--- config.mk ---
export PLATFORM = ihp-sg13g2
export DESIGN_NAME = lcd_timing_gen
export DESIGN_NICKNAME = d
export VERILOG_FILES = /design/src/rtl/lcd_timing_pkg.sv /design/src/rtl/lcd_axis_cnt.sv /design/src/rtl/lcd_timing_gen.sv
export SDC_FILE = /design/constraint.sdc
export NUM_CORES = 1
export LEC_CHECK = 0
export ABC_CLOCK_PERIOD_IN_PS = 1900
export BUFFER_PORTS_ARGS = -buffer_cell sg13g2_buf_2
export CORE_MARGIN = 30
export CORE_UTILIZATION = 44
export CTS_CLUSTER_DIAMETER = 80
export DETAILED_ROUTE_END_ITERATION = 12
export PLACE_DENSITY = 0.72
export REMOVE_ABC_BUFFERS = 1
export SLEW_MARGIN = 20
export SYNTH_ARGS = -nofsm -noshare
export SYNTH_HDL_FRONTEND = slang
export SYNTH_HIERARCHICAL = 1
export SYNTH_SLANG_ARGS = --single-unit
--- constraint.sdc ---
create_clock -name clk -period 1.9 [get_ports clk]
set_input_delay 0.19 -clock clk [delete_from_list [all_inputs] [get_ports clk]]
set_output_delay 0.19 -clock clk [all_outputs]
set_load 0.1 [all_outputs]
--- src/rtl/lcd_timing_pkg.sv ---
// Shared constants and helpers for the LCD timing generator.
// Holds the 800x480 panel timing, the line/frame total helpers and the
// colour-bar palette used by the optional test pattern.
package lcd_timing_pkg;

   // 800x480 panel timing (pixels / lines)
   localparam int LCD_H_ACTIVE = 800;
   localparam int LCD_H_FP     = 40;
   localparam int LCD_H_SYNC   = 128;
   localparam int LCD_H_BP     = 88;
   localparam int LCD_V_ACTIVE = 480;
   localparam int LCD_V_FP     = 1;
   localparam int LCD_V_SYNC   = 3;
   localparam int LCD_V_BP     = 21;

   // Colour bars, left to right
   localparam logic [23:0] BAR_WHITE   = 24'hFFFFFF;
   localparam logic [23:0] BAR_YELLOW  = 24'hFFFF00;
   localparam logic [23:0] BAR_CYAN    = 24'h00FFFF;
   localparam logic [23:0] BAR_GREEN   = 24'h00FF00;
   localparam logic [23:0] BAR_MAGENTA = 24'hFF00FF;
   localparam logic [23:0] BAR_RED     = 24'hFF0000;
   localparam logic [23:0] BAR_BLUE    = 24'h0000FF;
   localparam logic [23:0] BAR_BLACK   = 24'h000000;

   // One timing-pipeline stage: fetch request plus raw (unpolarised) sync flags
   typedef struct packed {
      logic req;
      logic hs;
      logic vs;
   } tstage_t;

   function automatic int h_total(input int active, input int fp, input int sync, input int bp);
      return active + fp + sync + bp;
   endfunction

   function automatic int v_total(input int active, input int fp, input int sync, input int bp);
      return active + fp + sync + bp;
   endfunction

   function automatic logic [23:0] bar_colour(input logic [2:0] idx);
      case (idx)
         3'd0:    return BAR_WHITE;
         3'd1:    return BAR_YELLOW;
         3'd2:    return BAR_CYAN;
         3'd3:    return BAR_GREEN;
         3'd4:    return BAR_MAGENTA;
         3'd5:    return BAR_RED;
         3'd6:    return BAR_BLUE;
         default: return BAR_BLACK;
      endcase
   endfunction

endpackage

--- src/rtl/lcd_axis_cnt.sv ---
// One timing axis: wrap counter ordered active, front porch, sync, back porch.
// Ports: clk/rst (sync, active-high), clr holds the count at 0, inc advances it;
// cnt is the position, active/sync flag the region, wrap is the carry-out.
module lcd_axis_cnt
   import lcd_timing_pkg::*;
#(
   parameter int ACTIVE = LCD_H_ACTIVE,
   parameter int FP     = LCD_H_FP,
   parameter int SYNC   = LCD_H_SYNC,
   parameter int BP     = LCD_H_BP,
   parameter int CW     = 11
) (
   input  logic          clk,
   input  logic          rst,
   input  logic          clr,
   input  logic          inc,
   output logic [CW-1:0] cnt,
   output logic          active,
   output logic          sync,
   output logic          wrap
);

   localparam int TOTAL = h_total(ACTIVE, FP, SYNC, BP);
   localparam logic [CW-1:0] LAST = CW'(TOTAL - 1);

   assign wrap   = inc && (cnt == LAST);
   // Compare at 32 bits so region bounds equal to 2^CW cannot alias to 0
   assign active = (32'(cnt) < ACTIVE);
   assign sync   = (32'(cnt) >= ACTIVE + FP) && (32'(cnt) < ACTIVE + FP + SYNC);

   always_ff @(posedge clk) begin
      if (rst || clr) begin
         cnt <= '0;
      end else if (inc) begin
         cnt <= wrap ? '0 : cnt + 1'b1;
      end
   end

endmodule

--- src/rtl/lcd_timing_gen.sv ---
// LCD panel timing generator: h/v counters, pixel fetch request, and a
// DATA_LAT-deep pipeline that aligns hsync/vsync/de/rgb with the fetched data.
// Ports: clk, rst (sync, active-high), en; pix_req/pix_x/pix_y/sof to the picture
// source, pix_data back from it; hsync/vsync/de/rgb to the panel.
// Optional build macro LCD_TIMING_TESTPAT_EN adds input tp_sel (colour bars).
module lcd_timing_gen
   import lcd_timing_pkg::*;
#(
   parameter int H_ACTIVE = LCD_H_ACTIVE,
   parameter int H_FP     = LCD_H_FP,
   parameter int H_SYNC   = LCD_H_SYNC,
   parameter int H_BP     = LCD_H_BP,
   parameter int V_ACTIVE = LCD_V_ACTIVE,
   parameter int V_FP     = LCD_V_FP,
   parameter int V_SYNC   = LCD_V_SYNC,
   parameter int V_BP     = LCD_V_BP,
   parameter bit HS_POL   = 1'b0,
   parameter bit VS_POL   = 1'b0,
   parameter int DATA_LAT = 1,
   parameter int CW       = 11
) (
   input  logic          clk,
   input  logic          rst,
   input  logic          en,
`ifdef LCD_TIMING_TESTPAT_EN
   input  logic          tp_sel,
`endif
   input  logic [23:0]   pix_data,
   output logic          pix_req,
   output logic [CW-1:0] pix_x,
   output logic [CW-1:0] pix_y,
   output logic          hsync,
   output logic          vsync,
   output logic          de,
   output logic [23:0]   rgb,
   output logic          sof
);

   localparam int H_TOTAL   = h_total(H_ACTIVE, H_FP, H_SYNC, H_BP);
   localparam int V_TOTAL   = v_total(V_ACTIVE, V_FP, V_SYNC, V_BP);
   localparam int MAX_TOTAL = (H_TOTAL > V_TOTAL) ? H_TOTAL : V_TOTAL;

   if (DATA_LAT < 0 || DATA_LAT > 3) begin : g_bad_lat
      $error("lcd_timing_gen: DATA_LAT must be 0..3");
   end
   if ((64'd1 << CW) < 64'(MAX_TOTAL)) begin : g_bad_cw
      $error("lcd_timing_gen: CW too narrow for H_TOTAL/V_TOTAL");
   end

   logic [CW-1:0] h_cnt, v_cnt;
   logic          h_act, h_sync, h_wrap;
   logic          v_act, v_sync;
   // Frame carry is not needed: sof is decoded from (0,0) so it also fires
   // on the first frame after reset or enable.
   logic          v_wrap_unused;

   lcd_axis_cnt #(.ACTIVE(H_ACTIVE), .FP(H_FP), .SYNC(H_SYNC), .BP(H_BP), .CW(CW)) u_h_cnt (
      .clk(clk), .rst(rst), .clr(~en), .inc(en),
      .cnt(h_cnt), .active(h_act), .sync(h_sync), .wrap(h_wrap)
   );

   lcd_axis_cnt #(.ACTIVE(V_ACTIVE), .FP(V_FP), .SYNC(V_SYNC), .BP(V_BP), .CW(CW)) u_v_cnt (
      .clk(clk), .rst(rst), .clr(~en), .inc(h_wrap),
      .cnt(v_cnt), .active(v_act), .sync(v_sync), .wrap(v_wrap_unused)
   );

   logic    in_active;
   tstage_t pipe [DATA_LAT+1];   // pipe[0] is the pix_req cycle
   logic [23:0] src_dat;

   assign in_active = en && h_act && v_act;
   assign pix_req   = pipe[0].req;

`ifdef LCD_TIMING_TESTPAT_EN
   // Bar colour rides a parallel pipe so bars have exactly the data timing
   logic [2:0]  bar_idx;
   logic [23:0] bar_pipe [DATA_LAT+1];

   always_comb begin
      bar_idx = '0;
      for (int k = 1; k < 8; k++) begin
         if (32'(h_cnt) >= (k * H_ACTIVE) / 8) bar_idx = bar_idx + 3'd1;
      end
   end

   always_ff @(posedge clk) begin
      if (rst) begin
         for (int i = 0; i <= DATA_LAT; i++) bar_pipe[i] <= '0;
      end else begin
         bar_pipe[0] <= bar_colour(bar_idx);
         for (int i = 1; i <= DATA_LAT; i++) bar_pipe[i] <= bar_pipe[i-1];
      end
   end

   assign src_dat = tp_sel ? bar_pipe[DATA_LAT] : pix_data;
`else
   assign src_dat = pix_data;
`endif

   always_ff @(posedge clk) begin
      if (rst) begin
         for (int i = 0; i <= DATA_LAT; i++) pipe[i] <= '0;
         pix_x <= '0;
         pix_y <= '0;
         sof   <= 1'b0;
         de    <= 1'b0;
         rgb   <= '0;
         hsync <= ~HS_POL;
         vsync <= ~VS_POL;
      end else begin
         // Sync flags gated by en so the panel outputs idle while disabled
         pipe[0] <= '{req: in_active, hs: en && h_sync, vs: en && v_sync};
         for (int i = 1; i <= DATA_LAT; i++) pipe[i] <= pipe[i-1];
         if (in_active) begin
            pix_x <= h_cnt;
            pix_y <= v_cnt;
         end
         sof   <= en && (h_cnt == '0) && (v_cnt == '0);
         // pix_data is valid while the request sits in the last stage
         de    <= pipe[DATA_LAT].req;
         rgb   <= pipe[DATA_LAT].req ? src_dat : 24'h000000;
         hsync <= pipe[DATA_LAT].hs ? HS_POL : ~HS_POL;
         vsync <= pipe[DATA_LAT].vs ? VS_POL : ~VS_POL;
      end
   end

endmodule

==> impl_results.md, run 1 <==
- Total Die Area: 32320 um2
- Final setup viols: 0
- Clock transition at the registers of the reported paths: 30 ps
- Layout filler cell count: 727
- Worst Path Arrival: 1680 ps
- Ports: 78
- Worst-skew pair later-pin latency: 330 ps
- Chip Width: 179.8 um
- Max Cap Violations: 0
- LEAKAGE: 411.1 nW
- Syn Area/Cell: 20.17 um2
- Number of clock sinks: 78
- Final hold violations: 0
- Hold buffers post-CTS: 18
- Syn-to-layout area delta: 30.50%
- Initial DRC Count: 90
- Max-fanout violation count: 1
- Dpl ws: 414.2 ps
- Clk pwr share: 0.304
- CTS tree: built
- PwrDens: 418.7 nW/um2
- Via density: 5.119
- Highest clock rate: 673.4 MHz
- Drc violations: 0
- First-pass GRT wire length: 18580 um
- Post-DP HPWL: 9635 um
- Yosys top cell area share: 0.6053
- Register bit total from synthesis: 78
- Skew final: 2.887 ps
- WL/cell: 25.06 um
- Slew Limit Fails: 0
- Final TNS setup: 0 ps
- Vias in the first global route: 2736
- Internal power: 2.927 mW
- Postcts setup bufs: 0
- Final net count: 541
- Sequential-to-total area share from yosys stat: 0.6053
- Synth warnings: 5
- Final min period: 1485 ps
- Ratio of cells with drive above 1 in the final layout: 0.2743
- Yosys top cell by area: dfrbpq_1
- Tightest Hold Check Type: in -> reg
- CTS root buffer: buf_4
- Main combinational cell family by area after synthesis: simple AND/OR/NAND/NOR gates
- Worst setup margin: 415.0 ps
- R2R depth: 7
- Post-synthesis compound-gate area fraction: 0.07014
- Worst R2R End: u_v_cnt/cnt[6]
- Worst Setup Path Type: reg -> reg
- Routed wl Metal4: 264 um
- Outcome: finished, violations left
- Reg-to-reg critical path startpoint: u_h_cnt/cnt[0]
- Hold slack: 69.08 ps
- Total core area: 14010 um2
- Deepest level of the CTS H-tree: 4
- Vert. Die Dim: 179.8 um
- Logic pwr share: 0.048
- Crit path launch type: flip-flop
- Num rows: 31
- Congestion Overflow GR: 0
- ANT cells: 0
- Routed WL: 12880 um
- Worst slew pin tran: 296.4 ps
- Net Sw Frac: 0.1511
- Metal2 WL: 6791 um
- Largest fanout on the critical path: 7
- I/O Buffers: 77
- RSZ-0062 raised after global routing: no
- FF-to-FF setup slack: 410 ps
- Total GRT Usage: 0.05302
- Initial antenna violation count: 0
- Sequential power share: 0.648
- FF+latch area: 3821 um2
- Vias: 2631
- Worst vdd ir: 12.48 mV
- Area of the multi-input gates: 2159 um2
- Synthesized cell area: 6312 um2
- Setup crit end: u_v_cnt/cnt[6]
- DR WL Metal3: 5828 um
- Final worst path period share: 0.7816
- Post-route ant nets: 0
- TritonCTS Buffers: 17
- CP Capture Type: flip-flop
- Failing checks: fanout limit
- Clock Path Buffers: 2
- Post-synthesis mux area share: 0.006036
- Gp weighted congestion: 0.5790
- Largest net degree at the start of global routing: 17
- NetSw: 0.5213 mW
- Pre-antenna DRT Iters: 4
- Initial Util: 0.4507
- CTS resizes: 0
- Synthesized instance count: 313
- Unique masters post-synth: 36
- Slew headroom: 0.8818
- Tapcells: 0
- XOR/XNOR Fraction of Synth Area: 0.03449
- Simple-gate share of the synthesized area: 0.2314
- Most area-consuming cells after synthesis: dfrbpq_1, a21oi_2, and2_1, nand2_2, nand2_1
- Hold-critical path depth: 2
- CP Launch Point: u_h_cnt/cnt[0]
- Req. time, crit path: 2100 ps
==> how the worst min path moves through the flow <==
stage / from / end / slack (ps)
6_report: rst / pix_y[9] / 70
2_1_floorplan: pipe[0][4] / hsync / 240
5_1_grt: rst / pix_y[9] / 50
4_1_cts: pix_data[21] / rgb[21] / 0.5
3_5_place_dp: pipe[0][4] / hsync / 250
3_3_place_gp: pipe[0][3] / vsync / 240
==> cells in the final DEF, fill, tap and decap left out, types with 9 or more instances in the layout <==
| master | instances |
|---|---|
| a21oi_2 | 20 |
| and2_1 | 29 |
| buf_1 | 18 |
| buf_2 | 79 |
| buf_8 | 16 |
| dfrbpq_1 | 78 |
| dlygate4sd3_1 | 24 |
| inv_1 | 11 |
| nand2_1 | 29 |
| nand2_2 | 20 |
| nor2_1 | 27 |
| nor4_1 | 9 |
| tiehi | 78 |
| xnor2_1 | 10 |
==> area by class of cell <==
type,count,area share
flip-flops and latches,78,0.4639
multi-input cells,209,0.2621
repair buffers,121,0.1504
tie cells,78,0.06872
clock buffers,17,0.04758
inverters,9,0.005947
clock inverters,2,0.001322
==> routing by layer <==
| metal | part of all wire | GRT usage | vias up |
|---|---|---|---|
| Metal1 | - | - | 1431 |
| Metal2 | 0.53 | 0.1299 | 1147 |
| Metal3 | 0.45 | 0.08682 | 53 |
| Metal5 | 0 | 0 | - |
| Metal4 | 0.020 | 0 | 0 |
==> worst max-delay path: stages, from the launching register on <==
cell      delay [ps]
dfrbpq_1         250
nand4_1          170
nor3_2           140
and2_1           190
nand4_1          170
buf_1            150
or3_1            160
a221oi_1         120
==> state kept, by name (all words and copies together) (netlist names) <==
register	cells
rgb	24
pix_x	11
pix_y	11
u_h_cnt/cnt	11
u_v_cnt/cnt	11
pipe	6
de	1
hsync	1
sof	1
vsync	1
==> cell families (layout without fill, tap and decap cells) <==
group | Yosys count | after routing
AO/OA/AOI/OAI | 34 | 34
XOR/XNOR | 15 | 15
buffers and inverters | 23 | 149
flip-flops | 78 | 78
multiplexers | 2 | 2
other | 3 | 78
AND/OR/NAND/NOR | 158 | 158
==> power groups by stage <==
stage / clock network [mW] / registers, mW / logic [mW]
6_report: 1.05 / 2.23 / 0.165
3_5_place_dp: 0 / 2.26 / 0.131
2_1_floorplan: 0 / 2.30 / 0.0390
3_3_place_gp: 0 / 2.26 / 0.130
5_1_grt: 1.14 / 2.23 / 0.179
4_1_cts: 1.07 / 2.23 / 0.155
==> cell usage after synthesis <==
| cell | number |
|---|---|
| nand3_1 | 8 |
| a21oi_2 | 20 |
| nor2_1 | 27 |
| mux2_1 | 1 |
| a21o_1 | 1 |
| buf_2 | 3 |
| and3_1 | 3 |
| mux2_2 | 1 |
| nand2_2 | 20 |
| dfrbpq_1 | 78 |
| nor3_2 | 1 |
| nor2b_1 | 5 |
| or2_1 | 2 |
| nor3_1 | 8 |
| buf_1 | 2 |
| nand4_1 | 4 |
| and4_1 | 2 |
| nor2b_2 | 1 |
| nand2b_1 | 2 |
| or3_1 | 3 |
| buf_4 | 4 |
| buf_8 | 3 |
| and2_1 | 29 |
| buf_16 | 2 |
| xnor2_1 | 10 |
| a221oi_1 | 4 |
| nor4_2 | 1 |
| or2_2 | 1 |
| o21ai_1 | 5 |
| nor4_1 | 9 |
| inv_1 | 9 |
| nand2_1 | 29 |
| a21oi_1 | 4 |
| xor2_1 | 5 |
| nand3b_1 | 3 |
| tiehi | 3 |
==> stage by stage <==
| stage | cell area [um2] | power, mW | instances | util |
|---|---|---|---|---|
| 2_1_floorplan | 6595 | 2.335 | 374 | - |
| 3_3_place_gp | 7443 | 2.386 | 471 | 0.5314 |
| 3_5_place_dp | 7443 | 2.388 | 471 | 0.5314 |
| 4_1_cts | 8139 | 3.461 | 508 | 0.5812 |
| 5_1_grt | 8237 | 3.550 | 514 | 0.5882 |
| 6_report | 8237 | 3.449 | 514 | 0.5882 |
No activity file was read; power rests on OpenSTA's default activity.
==> run 2: changes to the inputs <==
ABC_CLOCK_PERIOD_IN_PS = 1400   (was 1900)
clock period = 1.4 ns   (was 1.9 ns; I/O delays follow)
==> run 2 against run 1 <==
The flow still finishes with violations (fanout limit). Core utilization rose by 1.0 points. Clock power rose by 36%. Highest routed layer is now Metal5. Hold slack improved by 30 ps. Register-to-register slack got worse by 360 ps. Global-route usage rose by 0.31 points. Sequential cell count did not move. Largest power group unchanged. Routed wire length rose by 1.9%. Cell count rose by 3.5%. Critical path depth did not move.
==> impl_results.md, run 2 (synthesized netlist as in run 1, its figures left out) <==
- Outcome: finished, violations left
- Failing checks: fanout limit
- Area of the multi-input gates: 2166 um2
- Util after Layout: 0.5987
- FF+latch area: 3821 um2
- Total chip power: 4.688 mW
- Layout filler cell count: 707
- FF-to-FF setup slack: 50 ps
- CP Cell Sequence: nor3_1 -> and3_1 -> and2_1 -> nand4_1 -> buf_1 -> nor4_1 -> mux2_1
- Total core area: 14010 um2
- LEAKAGE: 405.6 nW
- Highest clock rate: 741.3 MHz
- Max-fanout violation count: 1
- Chip Width: 179.8 um
- Syn-to-layout area delta: 32.83%
- Top delay family on crit path: simple AND/OR/NAND/NOR gates
- Largest net degree at the start of global routing: 17
- Final net count: 559
- Max Cap Violations: 0
- Fin area: 8384 um2
- Req. time, crit path: 1610 ps
- Vias in the first global route: 2857
- R2R depth: 7
- CTS tree: built
- Via density: 5.113
- Skew final: 4.885 ps
- Crit path launch type: flip-flop
- Worst vdd ir: 8.575 mV
- PwrDens: 559.2 nW/um2
- Final hold violations: 0
- I/O Buffers: 77
- Clock Path Buffers: 2
- Most common cell after layout, fill and taps aside: buf_2
- First-pass GRT wire length: 19580 um
- Most frequent cells in the layout: buf_2, dfrbpq_1, tiehi
- Gp weighted congestion: 0.5765
- Final TNS setup: 0 ps
- Largest fanout on the critical path: 4
- Final min period: 1349 ps
- Ports: 78
- CP max-delay cell: mux2_1
- Hold slack: 98.68 ps
- Critical path's largest stage delay: 200 ps
- Final setup viols: 0
- ANT cells: 0
- Crit path buf inv count: 1
- Routed WL: 13120 um
- Slew headroom: 0.9064
- Final worst path period share: 0.9636
- Slew Limit Fails: 0
- Worst Path Arrival: 1560 ps
- Reg-to-reg critical path startpoint: u_h_cnt/cnt[5]
- Num rows: 31
- Post-route ant nets: 0
- Post-DP HPWL: 9827 um
- Worst R2R End: u_v_cnt/cnt[10]
- Congestion Overflow GR: 0
- Worst slew pin tran: 234.6 ps
- Tightest Hold Check Type: in -> reg
- Pre-antenna DRT Iters: 4
- CP Capture Type: flip-flop
- Initial DRC Count: 96
- Drc violations: 0
- WL/cell: 24.67 um
- CTS root buffer: buf_4
- Placed cell area: 7573 um2
- Ratio of cells with drive above 1 in the final layout: 0.2707
- Worst-skew pair later-pin latency: 330 ps
- Total Die Area: 32320 um2
- TritonCTS Buffers: 17
- Initial antenna violation count: 0
- Vert. Die Dim: 179.8 um
- Biggest register: rgb
- Worst hold endpoint: rgb[22]
- Worst Setup Path Type: reg -> reg
- Deepest level of the CTS H-tree: 4
- Vias: 2720
- Max reg flops: 24
- Hold Path Origin: rst
- Initial Util: 0.4507
- Hold-critical path depth: 3
- Tapcells: 0
- Number of clock sinks: 78
- Total GRT Usage: 0.05608
- Clock transition at the registers of the reported paths: 40 ps
==> run 2: cell types whose count changed in the layout (fill, tap and decap cells not counted), sizes merged <==
cell  previous run  this run
buf            114       132
==> run 2: metrics by stage <==
step                worst slack (ps)  instances
finish                         50.98        532
global route                  -17.63        532
floorplan                     -225.5        374
CTS                            28.62        531
global placement               91.93        488
detailed placement             51.54        488
==> run 2: worst max path at each step <==
stage / startpoint / to / slack, ps / cells past startpoint
after floorplan: u_h_cnt/cnt[0] / u_v_cnt/cnt[9] / -230 / 6
after global placement: u_h_cnt/cnt[5] / u_v_cnt/cnt[6] / 90 / 7
after detailed placement: u_h_cnt/cnt[5] / u_v_cnt/cnt[6] / 50 / 7
after CTS: u_h_cnt/cnt[5] / u_v_cnt/cnt[6] / 30 / 7
after global routing: u_h_cnt/cnt[5] / u_v_cnt/cnt[10] / -20 / 7
final: u_h_cnt/cnt[5] / u_v_cnt/cnt[10] / 50 / 7
==> run 2: power breakdown <==
part / internal [mW] / total, mW / switching, mW
logic: 0.0840 / 0.231 / 0.147
clock network: 0.864 / 1.43 / 0.563
registers: 3.03 / 3.03 / 0.00349
total: 3.97 / 4.69 / 0.713
==> run 2: timing repair <==
action / in CTS / in global routing
setup endpoints to repair: 0 / 2
hold buffers: 24 / 0
setup buffers: 0 / 1
resized for setup: 0 / 2
hold endpoints to repair: 24 / 0
==> run 2: cell type report <==
| class | instances | share of cell area |
|---|---|---|
| inverters | 9 | 0.005843 |
| multi-input cells | 209 | 0.2584 |
| clock buffers | 17 | 0.04674 |
| clock inverters | 2 | 0.001298 |
| flip-flops and latches | 78 | 0.4557 |
| tie cells | 78 | 0.06752 |
| repair buffers | 139 | 0.1645 |
==> run 2: worst reg2reg max path, stage delays in order, from the launching register on <==
cell	delay, ps
dfrbpq_1	170
nor3_1	160
and3_1	170
and2_1	140
nand4_1	130
buf_1	120
nor4_1	150
mux2_1	200
==> run 2: per-layer routing <==
layer | vias up | wire [um] | share of wire | global-route usage
Metal4 | 2 | 235 | 0.018 | 0
Metal3 | 47 | 5778 | 0.44 | 0.08780
Metal2 | 1202 | 7093 | 0.54 | 0.1425
Metal5 | - | 16 | 0.0012 | 0
Metal1 | 1469 | - | - | -
